[config.mk]
export PLATFORM = asap7
export DESIGN_NAME = alu_issue_stage
export DESIGN_NICKNAME = d
export VERILOG_FILES = /design/src/rtl/alu_pkg.sv /design/src/rtl/alu_req_fifo.sv /design/src/rtl/alu_issue_stage.sv
export SDC_FILE = /design/constraint.sdc
export NUM_CORES = 1
export LEC_CHECK = 0
export BUFFER_PORTS_ARGS = -buffer_cell BUFx2_ASAP7_75t_R
export CORE_MARGIN = 0.75
export CORE_UTILIZATION = 40
export CORNER = TC
export CTS_CLUSTER_SIZE = 40
export DETAILED_ROUTE_END_ITERATION = 10
export PLACE_DENSITY_LB_ADDON = 0.12
export SLEW_MARGIN = 25
export SYNTH_ARGS = -nofsm -noshare
export SYNTH_HDL_FRONTEND = slang
export SYNTH_SLANG_ARGS = --single-unit
[constraint.sdc]
# times in ps, capacitances in fF
create_clock -name clock -period 200 [get_ports clock]
set_input_delay 30 -clock clock [delete_from_list [all_inputs] [get_ports clock]]
set_output_delay 30 -clock clock [all_outputs]
set_load 3 [all_outputs]
[src/rtl/alu_pkg.sv]
// alu_pkg: shared ALU width, opcode encoding and request record for the issue stage
package alu_pkg;
    localparam int ALU_W = 4;
    localparam logic [1:0] OP_ADD   = 2'b00;
    localparam logic [1:0] OP_SUB   = 2'b01;
    localparam logic [1:0] OP_PASSA = 2'b10;
    localparam logic [1:0] OP_PASSB = 2'b11;
    typedef struct packed {
        logic [ALU_W-1:0] a;
        logic [ALU_W-1:0] b;
        logic [1:0]       opcode;
    } alu_req_t;
endpackage

[src/rtl/alu_req_fifo.sv]
// alu_req_fifo: small power-of-two request FIFO with registered head and occupancy count
module alu_req_fifo
    import alu_pkg::*;
#(
    parameter int DEPTH = 2,
    parameter int W     = $bits(alu_req_t)
) (
    input  logic                         clock,
    input  logic                         reset_n,
    input  logic                         push,
    input  logic                         pop,
    input  logic [W-1:0]                 wdata,
    output logic [W-1:0]                 head,
    output logic [$clog2(DEPTH+1)-1:0]   count
);
    localparam int PW = $clog2(DEPTH);
    localparam int CW = $clog2(DEPTH+1);
    logic [W-1:0]  mem [DEPTH];
    logic [PW-1:0] wr_ptr, rd_ptr;
    always_ff @(posedge clock or negedge reset_n) begin
        if (!reset_n) begin
            wr_ptr <= '0;
            rd_ptr <= '0;
            count  <= '0;
        end else begin
            if (push) wr_ptr <= wr_ptr + PW'(1);
            if (pop) rd_ptr <= rd_ptr + PW'(1);
            count <= count + CW'(push) - CW'(pop);
        end
    end
    // storage needs no reset: the head is only observed while count is nonzero
    always_ff @(posedge clock) begin
        if (push) mem[wr_ptr] <= wdata;
    end
    assign head = mem[rd_ptr];
endmodule

[src/rtl/alu_issue_stage.sv]
// alu_issue_stage: buffers ALU requests, drives the ALU from flops and registers its result
module alu_issue_stage
    import alu_pkg::*;
#(
    parameter int DATA_W = ALU_W,
    parameter int DEPTH  = 2,
    parameter int CNT_W  = 8
) (
    input  logic              clock,
    input  logic              reset_n,
    input  logic              in_valid,
    output logic              in_ready,
    input  logic [DATA_W-1:0] in_a,
    input  logic [DATA_W-1:0] in_b,
    input  logic [1:0]        in_opcode,
    output logic [DATA_W-1:0] alu_a,
    output logic [DATA_W-1:0] alu_b,
    output logic [1:0]        alu_opcode,
    input  logic [DATA_W-1:0] alu_out,
    output logic              out_valid,
    input  logic              out_ready,
    output logic [DATA_W-1:0] out_result,
    output logic [1:0]        out_opcode,
    output logic              out_zero,
    output logic [CNT_W-1:0]  retire_cnt
);
    localparam int CW = $clog2(DEPTH+1);
    alu_req_t        req, head;
    logic [CW-1:0]   count;
    logic            nonempty, push, issue, accept;
    assign req      = '{a: in_a, b: in_b, opcode: in_opcode};
    assign nonempty = count != '0;
    assign in_ready = count != CW'(DEPTH);
    assign push     = in_valid & in_ready;
    assign issue    = nonempty & (!out_valid | out_ready);
    assign accept   = out_valid & out_ready;
    // ALU inputs come only from queued state, never from in_*
    assign alu_a      = nonempty ? head.a : '0;
    assign alu_b      = nonempty ? head.b : '0;
    assign alu_opcode = nonempty ? head.opcode : '0;
    alu_req_fifo #(.DEPTH(DEPTH)) u_fifo (
        .clock   (clock),
        .reset_n (reset_n),
        .push    (push),
        .pop     (issue),
        .wdata   (req),
        .head    (head),
        .count   (count)
    );
    always_ff @(posedge clock or negedge reset_n) begin
        if (!reset_n) begin
            out_valid  <= 1'b0;
            out_result <= '0;
            out_opcode <= '0;
            out_zero   <= 1'b0;
            retire_cnt <= '0;
        end else begin
            if (issue) begin
                out_valid  <= 1'b1;
                out_result <= alu_out;
                out_opcode <= head.opcode;
                out_zero   <= alu_out == '0;
            end else if (accept) begin
                out_valid <= 1'b0;
            end
            if (accept) retire_cnt <= retire_cnt + CNT_W'(1);
        end
    end
endmodule

Yosys cells after proc, flatten, opt, wreduce, memory -nomap -nowiden
Memories as Yosys holds them, arrays and structs flattened. Cells that the tools add are included.

Register bits after elaboration: 20. Bits in latches: 0. RAM bits: 20. Memory bits (read-only): 0. Input bits: 18. Logic and storage cells: 30. Memories kept: 1.

Memories: u_fifo.mem (depth 2, width 10, rd ports 1, clocked after Yosys merged registers in 0, write ports 1, line alu_req_fifo.sv:18) `logic [W-1:0] mem [DEPTH];`.

Add/sub/neg operators: 5. Multipliers: 0. Divide/modulo/power cells: 0. $lt $le $gt $ge: 0. Eq/ne operators: 1. Shifts and indexed selects: 0. Muxes and demuxes: 7. Bitwise gates (word level): 4. Reductions and logical operators: 4.

Operators with widths (count): $add 8x1->8 const B (1); $mux 4 (2); $logic_not 4->1 (1); $mux 1 (4); $reduce_bool 2->1 (2); $and 1x1->1 (3); $add 1x1->1 const B (2); $add 2x1->2 (1); $mux 2 (1); $ne 2x2->1 const B (1); $sub 2x1->2 (1); $logic_not 1->1 (1); $or 1x1->1 (1).

Longest topological paths before layout
Gate-level depths: netlist (run 1).

Word-level depth: 4. Depth in mapped cells: 6.

Cells and area by module
A second synthesis (run 1) with hierarchy kept.

Cells, all modules: 203. Area, all modules: 28.052 µm².

Modules (own cells, without submodules): alu_req_fifo (instances 1, cells an instance 119, area an instance 16.271 µm², seq. area each 7.348 µm²); alu_issue_stage (instances 1, cells an instance 84, area an instance 11.781 µm², seq. area each 6.065 µm²).

Worst setup path before layout (run 1)
Ideal clock, no wire load.

Kind: reg2reg. Start: reg retire_cnt[2]. End: reg retire_cnt[7]. Arrival time: 211.7 ps. Slack: -39.5 ps. Cell stages (with the launch flop): 5. Period minus slack after synthesis: 239.5 ps. Cells stage by stage: DFFASRHQNx1 OR4x1 OR4x2 OR3x1 XNOR2x1.

Cells in the longest elaborated chain, start to end: 1.

Ends and longest elaborated chain: start, declared (line alu_issue_stage.sv:25) `output logic [CNT_W-1:0] retire_cnt`; start signal, assigned (line alu_issue_stage.sv:66) `if (accept) retire_cnt <= retire_cnt + CNT_W'(1);`; $add 8x1->8 (line alu_issue_stage.sv:66).

No other way between the ends. A chain may end at the register's enable or synchronous reset.

Worst setup path in the final report (run 1)
Start: reg u_fifo.count[0]. End: out alu_b[0].

Cells in the longest elaborated chain, start to end: 2.

Ends and longest elaborated chain: start, declared (line alu_req_fifo.sv:14) `output logic [$clog2(DEPTH+1)-1:0] count`; start signal, assigned (line alu_req_fifo.sv:28) `count <= count + CW'(push) - CW'(pop);`; $reduce_bool 2->1 (line alu_issue_stage.sv:32) `assign nonempty = count != '0;`; $mux 4 (line alu_issue_stage.sv:39) `assign alu_b = nonempty ? head.b : '0;`; end, declared (line alu_issue_stage.sv:17) `output logic [DATA_W-1:0] alu_b,`.

No other way between the ends.

==> results of run 1 <==
## cells in the mapped netlist, drive strengths merged, types with 5 or more instances
cell	number
INV	32
NAND2	24
AO21	21
DFFASRHQN	20
DFFHQN	20
OA211	14
OA21	12
NOR2	11
BUF	9
XNOR2	6
OR3	5
## worst max-delay path: stages, from the launching register on
cell	delay (ps)
DFFASRHQNx1	75
NAND2x2	17
BUFx6f	22
OA211x2	39
BUFx6f	20
## flip-flops by register name, indices dropped and copies added, names as in the netlist
register / count
out_opcode: 2
out_result: 4
out_valid: 1
out_zero: 1
retire_cnt: 8
u_fifo.count: 2
u_fifo.mem: 20
u_fifo.rd_ptr: 1
u_fifo.wr_ptr: 1
## layout make-up
cell class | count | area [um2]
Fill cell | 366 | 25.8
Sequential cell | 40 | 13.4
Multi-Input combinational cell | 111 | 11.9
Timing Repair Buffer | 100 | 10.0
Tap cell | 60 | 1.75
Inverter | 32 | 1.53
Tie cell | 20 | 0.875
Clock buffer | 7 | 0.642
Clock inverter | 1 | 0.0729
## power by group
part           total (uW)  switching, uW  leakage (uW)  internal [uW]
combinational         979            409        0.0243            569
sequential            510           82.5       0.00811            428
clock                 130           76.3      0.000793           53.3
total                1620            568        0.0332           1050
## repair_timing
| action | 4_1_cts | 5_1_grt |
|---|---|---|
| cloned | 1 | 0 |
| hold buffers | 15 | 0 |
| setup buffers | 10 | 9 |
| gates resized for setup | 42 | 20 |
| endpoints found under the setup margin | 43 | 56 |
| pin swaps | 10 | 12 |
| endpoints found under the hold margin | 40 | 0 |
## worst paths after layout
kind / from / endpoint / slack, ps / cells past startpoint
hold / removal: in_a[2] / u_fifo.mem[0][8]$_DFFE_PP_ / 9 / 3
setup / recovery: u_fifo.count[0]$_DFF_PN0_ / alu_b[0] / -58 / 4
max in group asynchronous: reset_n / out_result[1]$_DFFE_PN0P_ / 160 / 3
setup reg to reg: u_fifo.count[0]$_DFF_PN0_ / u_fifo.mem[1][5]$_DFFE_PP_ / -32 / 6
hold reg to reg: out_zero$_DFFE_PN0P_ / out_zero$_DFFE_PN0P_ / 54 / 1
min in group asynchronous: reset_n / retire_cnt[5]$_DFFE_PN0P_ / 9 / 3
## through the flow
step,hold WS (ps),std cells,util
global placement,45.4,330,0.521
detailed placement,45.8,330,0.521
CTS,7.08,363,0.583
floorplan,8.84,212,-
global route,4.62,371,0.609
finish,8.53,371,0.609
## cell families (layout without fill, tap and decap cells)
kind of cell | count (synthesis) | count (layout) | synth area share
simple gates | 53 | 53 | 0.177
compound gates | 51 | 51 | 0.198
buf+inv | 41 | 140 | 0.0777
flops | 40 | 40 | 0.503
xor+xnor | 7 | 7 | 0.0427
other cells | 1 | 20 | 0.00164
## per-layer routing
| metal | GRT usage | share of wire | wire length [um] | vias up |
|---|---|---|---|---|
| M4 | 0.0259 | 0.074 | 35 | 28 |
| M6 | 0 | 0 | 0 | 0 |
| M5 | 0.0242 | 0.043 | 20 | 0 |
| M7 | 0 | 0 | 0 | - |
| M3 | 0.144 | 0.49 | 228 | 80 |
| M2 | 0.140 | 0.39 | 185 | 1059 |
| M1 | - | - | - | 831 |
==> summary.md, run 1 <==
| Metric | Value |
|---|---|
| Maximum clock insertion buffer count | `2` |
| Crit path kind | `reg2out` |
| Die width | `9.66 um` |
| DR vias | `1998` |
| Relative slew margins | `0.728` |
| DP HPWL | `341 um` |
| WP data arrival | `228 ps` |
| Critical path launch point type | `flip-flop` |
| Max-Cap Viols | `0` |
| Top post-synthesis cells by area | `DFFASRHQNx1 28%, DFFHQNx1 22%, NAND2x1 7.9%` |
| Mapped Area | `26.7 um2` |
| Hold Violations, Final | `0` |
| Clk sink count | `40` |
| Power Dens Cells | `40300 nW/um2` |
| Worst EP required | `170 ps` |
| Post-synthesis cell type count | `23` |
| Syn-to-layout area delta | `50.9%` |
| Setup TNS | `-1269 ps` |
| Maximum vdd drop | `7430 uV` |
| Final wirelength | `470 um` |
| Clock insertion delay at the later pin of the skew report | `54 ps` |
| Sequential area share after synthesis | `0.503` |
| Leak pwr | `0.0332 uW` |
| Final worst slack | `-57.9 ps` |
| Dpl cell area | `34.4 um2` |
| Commonest non-fill, non-tap cell in the layout | `BUFx2` |
| Clock-pin slew on the worst setup and hold paths | `37 ps` |
| # IOs | `45` |
| Drt pass-1 iters | `2` |
| Starting Density | `0.404` |
| Final setup violation count | `46` |
| Largest net degree at the start of global routing | `21` |
| Post-route ant nets | `0` |
| Async SR Flop Fraction | `0.500` |
| Post-synth top area share | `0.284` |
| Ant diodes | `0` |
| H-tree Lvls | `2` |
| FF+latch count, synth | `40` |
| Clock skew | `5.58 ps` |
| Number of global-route vias before repair | `1941` |
| CP Capture Type | `output pin` |
| 1st-iter DRT viols | `19` |
| Synth area leader | `DFFASRHQNx1` |
| First-pass GRT wire length | `797 um` |
| Final Cycle Share | `1.29` |
| Pwr Total | `1620 uW` |
| Port bufs | `44` |
| Final Cell Area | `40.2 um2` |
| RSZ-0062 raised after global routing | `true` |
| Overflow after GRT | `0` |
| Die area | `93.4 um2` |
| Place WS | `-25.1 ps` |
| DRC | `0` |
| Tightest Pin Transition | `87.1 ps` |
| Mean Syn Cell Area | `0.138 um2` |
| Hold crit path type | `in2reg` |
| Num rows | `30` |
| Status | `complete, but fails checks` |
| Vias per inst | `5.39` |
| Final Net Count | `328` |
| Max Transition Viols Final | `0` |
| Failing checks | `setup timing` |
| Most frequent cells in the layout | `49 x BUFx2, 33 x BUFx6f, 25 x INVx1, 24 x BUFx3, 21 x AO21x1` |
| DR WL/cell | `1.27 um` |
| Clock Tree Root | `BUFx2` |
| TritonCTS Buffers | `5` |
| Layout cell share with drive strength beyond 1 | `0.537` |
| Mapped Cells | `193` |
| Post-route minimum period | `258 ps` |
| Fmax | `3880 MHz` |
| GPL Wtd Cong | `0.533` |
| Synth Warn # | `1` |
| Core area | `66.0 um2` |
| Die Ht | `9.66 um` |
| CTS tree | `built` |
| Total GRT Usage | `0.0687` |
| Main synth FF type | `DFFHQNx1` |
| Critical Path Fanout Max | `6` |
No activity file was read; power rests on OpenSTA's default activity.
==> run 2, diff against run 1 <==
Clock period 200 ps to 254 ps, I/O delays scaled along.
==> summary.md, run 2 (same netlist as run 1, synthesis figures left out) <==
| Metric | Value |
|---|---|
| Status | `complete, but fails checks` |
| Failing checks | `setup timing` |
| DR WL/cell | `1.34 um` |
| 1st-iter DRT viols | `25` |
| Largest register FFs | `20` |
| GPL Wtd Cong | `0.533` |
| Post-Layout Cell Count | `335` |
| Hold_ws | `4.53 ps` |
| Leak pwr | `0.0260 uW` |
| Clock insertion delay at the later pin of the skew report | `53 ps` |
| Crit path kind | `reg2out` |
| Layout cell share with drive strength beyond 1 | `0.415` |
| Crit. Startpoint | `u_fifo.rd_ptr$_DFFE_PN0P_` |
| Top Registers | `u_fifo.mem x20, retire_cnt x8, out_result x4` |
| Hold Violations, Final | `0` |
| Relative slew margins | `0.707` |
| Final wirelength | `448 um` |
| Crit path max-delay family | `flip-flops` |
| # IOs | `45` |
| WL M3 | `206 um` |
| Final Net Count | `292` |
| Port bufs | `44` |
| Cell chain of the critical path | `BUFx6f, NAND2x1, OA211x2, BUFx6f` |
| Critical Path Fanout Max | `23` |
| Maximum clock insertion buffer count | `2` |
| Num rows | `30` |
| Fmax | `3750 MHz` |
| Most frequent cells in the layout | `50 x BUFx2, 31 x INVx1, 23 x NAND2x1, 21 x AO21x1` |
| CP Capture Type | `output pin` |
| Place WS | `20.5 ps` |
| RSZ-0062 raised after global routing | `true` |
| Max Transition Viols Final | `0` |
| Die area | `93.4 um2` |
| Power Dens Cells | `32000 nW/um2` |
| Number of global-route vias before repair | `1713` |
| Vias per inst | `5.48` |
| WP data arrival | `228 ps` |
| Tightest Pin Transition | `93.7 ps` |
| Post-route minimum period | `266 ps` |
| Inst Count DP | `315` |
| Drt pass-1 iters | `2` |
| Max-Cap Viols | `0` |
| Final Cycle Share | `1.05` |
| Hold crit path type | `in2reg` |
| Die width | `9.66 um` |
| Overflow after GRT | `0` |
| First-pass GRT wire length | `729 um` |
| Fill count | `391` |
| Util after Layout | `0.536` |
| Reg with most FFs | `u_fifo.mem` |
| CP Buf/Inv Count | `2` |
| Ant diodes | `0` |
| Worst reg2reg startpoint | `u_fifo.count[0]$_DFF_PN0_` |
| Commonest non-fill, non-tap cell in the layout | `BUFx2` |
| Clock Tree Root | `BUFx2` |
| TritonCTS Buffers | `5` |
| Critical path launch point type | `flip-flop` |
| Min-delay src | `alu_out[2]` |
| Die Ht | `9.66 um` |
| Maximum vdd drop | `5160 uV` |
| Clock-pin slew on the worst setup and hold paths | `36 ps` |
| CTS tree | `built` |
| M2 WL | `184 um` |
| Worst EP required | `216 ps` |
| Final worst slack | `-12.3 ps` |
| H-tree Lvls | `2` |
| Final setup violation count | `10` |
| Clock skew | `5.02 ps` |
| Syn-to-layout area delta | `32.7%` |
| Starting Density | `0.404` |
| Core area | `66.0 um2` |
| Post-route ant nets | `0` |
| CP max stage cell | `DFFASRHQNx1` |
| Clk sink count | `40` |
| DRC | `0` |
| Largest net degree at the start of global routing | `24` |
| Max incr delay on CP | `65 ps` |
| DR vias | `1836` |
| Wire length on M4 | `36 um` |
| Top sig layer | `M5` |
| Total GRT Usage | `0.0634` |
| Most frequent CP cell | `BUFx6f` |
| DP HPWL | `326 um` |
## run 2: report_power, final
group	switching [uW]	internal (uW)
clock	60.6	70.0
combinational	279	321
sequential	63.4	337
total	403	727
## run 2: area by class of cell
cell class	count	area [um2]	area share
clock buffers	8	0.991	0.0280
flip-flops and latches	40	13.4	0.379
tie cells	20	0.875	0.0247
repair buffers	64	5.72	0.162
well taps	60	1.75	0.0495
inverters	32	1.44	0.0408
multi-input cells	111	11.2	0.316
## run 2: worst paths after layout
path | to | slack [ps] | cells past startpoint
max | alu_b[2] | -12 | 4
min | out_zero$_DFFE_PN0P_ | 5 | 3
max reg2reg | u_fifo.mem[0][0]$_DFFE_PP_ | 15 | 5
min reg2reg | out_zero$_DFFE_PN0P_ | 54 | 1
max in group asynchronous | u_fifo.count[0]$_DFF_PN0_ | 222 | 2
min in group asynchronous | u_fifo.wr_ptr$_DFFE_PN0P_ | 5 | 2
## run 2: metrics by stage
step                      area, um2  power (uW)  TNS (ps)
after floorplan                27.5         813         0
after global placement         32.5         942         0
after detailed placement       32.5         944         0
after CTS                      35.2        1140      -117
after global routing           35.4        1170      -199
final                          35.4        1130      -101
## run 2: worst reg2reg max path: stages, from the launching register on
cell and delay, ps:
DFFASRHQNx1 74, BUFx3 31, INVx1 12, OA211x2 63
NAND2x1 25, OA21x2 24
## run 2: repair_timing
item                                    in CTS  in global routing
pin swaps                                    1                  0
setup buffers                                2                  0
gates resized for setup                     27                  2
cloned                                       0                  0
endpoints found under the hold margin       28                  3
hold buffers                                 9                  2
endpoints found under the setup margin      10                 11
## run 2: metal layers
layer,GRT usage,vias up
M7,0,-
M3,0.120,82
M4,0.0245,31
M1,-,758
M6,0,0
M2,0.143,965
M5,0.0242,0
==> run 3, diff against run 2 <==
Settings changed: SETUP_SLACK_MARGIN from default to 30.0, SLEW_MARGIN 25 to 20.
==> summary.md, run 3 (same netlist as run 1, synthesis figures left out) <==
| Metric | Value |
|---|---|
| Status | `complete, but fails checks` |
| Failing checks | `setup timing` |
| Die width | `9.66 um` |
| Switching pwr | `429 uW` |
| Core area | `66.0 um2` |
| Ant diodes | `0` |
| Critical path launch point type | `flip-flop` |
| Fill count | `380` |
| RSZ-0062 raised after global routing | `true` |
| Place WS | `14.5 ps` |
| Top Registers | `u_fifo.mem x20, retire_cnt x8, out_result x4` |
| Post-route minimum period | `267 ps` |
| Drt pass-1 iters | `4` |
| Fmax | `3740 MHz` |
| Maximum vdd drop | `5720 uV` |
| Post-route ant nets | `0` |
| Num rows | `30` |
| Total GRT Usage | `0.0740` |
| Internal power | `804 uW` |
| Share of total power in combinational logic | `0.533` |
| Hold_ws | `2.84 ps` |
| Clock skew | `5.56 ps` |
| Cell chain of the critical path | `BUFx6f, NAND2x1, OA211x2, BUFx3` |
| Power Dens Cells | `32500 nW/um2` |
| CP Capture Type | `output pin` |
| 1st-iter DRT viols | `24` |
| R2r setup slk | `15 ps` |
| Leak pwr | `0.0297 uW` |
| Syn-to-layout area delta | `42.6%` |
| Min-delay src | `alu_out[2]` |
| DRC | `0` |
| Critical Path Fanout Max | `23` |
| Number of global-route vias before repair | `1835` |
| Clk sink count | `40` |
| DP HPWL | `324 um` |
| Worst reg2reg startpoint | `u_fifo.count[1]$_DFF_PN0_` |
| Layout cell share with drive strength beyond 1 | `0.455` |
| Clock insertion delay at the later pin of the skew report | `55 ps` |
| Final wirelength | `517 um` |
| Final worst slack | `-13.1 ps` |
| Final setup violation count | `11` |
| Port bufs | `44` |
| Hold Violations, Final | `0` |
| Clock-pin slew on the worst setup and hold paths | `39 ps` |
| Crit path max-delay family | `flip-flops` |
| Hold crit path type | `in2reg` |
| Worst EP required | `216 ps` |
| GPL Wtd Cong | `0.540` |
| Final Net Count | `307` |
| WP data arrival | `229 ps` |
| DR WL/cell | `1.48 um` |
| First-pass GRT wire length | `835 um` |
| TritonCTS Buffers | `5` |
| H-tree Lvls | `2` |
| Final Cycle Share | `1.05` |
| DR vias | `1979` |
| Max-Cap Viols | `0` |
| CP Buf/Inv Count | `2` |
| Crit path kind | `reg2out` |
| Tightest Pin Transition | `91.0 ps` |
| Overflow after GRT | `0` |
| Die Ht | `9.66 um` |
| Commonest non-fill, non-tap cell in the layout | `BUFx2` |
| Hold Path End | `out_zero$_DFFE_PN0P_` |
| Part of the power in registers | `0.325` |
| Setup TNS | `-112 ps` |
| Hold path cells | `3` |
| Clock Tree Root | `BUFx2` |
| Die area | `93.4 um2` |
| Relative slew margins | `0.716` |
| Largest register FFs | `20` |
| Largest net degree at the start of global routing | `24` |
| Sw frac | `0.348` |
| Max incr delay on CP | `65 ps` |
| Most frequent cells in the layout | `46 x BUFx2, 30 x INVx1, 21 x NAND2x1, 21 x AO21x1` |
| Vias per inst | `5.65` |
| Reg2reg path depth | `6` |
| # IOs | `45` |
| CP max stage cell | `DFFASRHQNx1` |
| Maximum clock insertion buffer count | `2` |
| Reg with most FFs | `u_fifo.mem` |
| Max Transition Viols Final | `0` |
| RR Endpoint | `u_fifo.mem[0][0]$_DFFE_PP_` |
| CTS tree | `built` |
| Clock share of power | `0.142` |
| Starting Density | `0.404` |
-- run 3: cell types whose count changed in the layout (fill, tap and decap cells not counted), sizes merged --
cell	previous run	this run
BUF	72	82
AO211	1	4
OA211	14	16
-- run 3: worst max-delay path by stage --
stage	startpoint	endpoint	slack, ps	depth (start not counted)
finish	u_fifo.rd_ptr$_DFFE_PN0P_	alu_opcode[1]	-13	4
global route	u_fifo.rd_ptr$_DFFE_PN0P_	alu_a[2]	-22	4
CTS	u_fifo.rd_ptr$_DFFE_PN0P_	alu_opcode[1]	-15	4
detailed placement	u_fifo.count[0]$_DFF_PN0_	out_zero$_DFFE_PN0P_	15	4
global placement	u_fifo.count[0]$_DFF_PN0_	out_zero$_DFFE_PN0P_	14	4
floorplan	retire_cnt[2]$_DFFE_PN0P_	retire_cnt[7]$_DFFE_PN0P_	16	4
-- run 3: final cells by class --
type	instances	area (um2)	share of cell area
multi-input combinational	116	12.3	0.323
timing repair buffer	74	6.81	0.179
tie	20	0.875	0.0230
inverter	32	1.44	0.0380
clock buffer	8	1.41	0.0372
sequential	40	13.4	0.353
tap	60	1.75	0.0460
-- run 3: power groups by stage --
stage | combinational, uW | sequential [uW] | clock, uW
global placement | 521 | 412 | 0
global route | 688 | 408 | 183
floorplan | 410 | 407 | 0
detailed placement | 522 | 412 | 0
finish | 658 | 401 | 175
CTS | 638 | 402 | 178
-- run 3: repair_timing --
| action | in CTS | in global routing |
|---|---|---|
| resized for setup | 30 | 9 |
| pin swaps | 8 | 8 |
| endpoints found under the hold margin | 39 | 0 |
| setup endpoints to repair | 37 | 42 |
| hold buffers | 11 | 0 |
| setup buffers | 11 | 3 |
| cloned | 4 | 1 |
-- run 3: routing by layer --
layer,part of all wire,up-vias,routed length [um],GRT usage
M7,0,-,0,0
M4,0.072,29,37,0.0286
M2,0.42,1067,215,0.163
M3,0.48,79,246,0.145
M1,-,804,-,-
M5,0.035,0,18,0.0256
M6,0,0,0,0
-- run 3: worst reg2reg max path: stages, from the launching register on --
cell	delay (ps)
DFFASRHQNx1	76
BUFx3	31
BUFx6f	18
BUFx6f	17
OA211x2	44
NAND2x1	21
OA21x2	23
-- run 3: per-stage QoR --
stage,power [uW],cell area (um2),std cells,util
after CTS,1220,37.3,346,0.564
after global routing,1280,38.0,350,0.575
after detailed placement,934,32.3,312,0.489
final,1230,38.0,350,0.575
after floorplan,818,27.6,212,-
after global placement,933,32.3,312,0.489
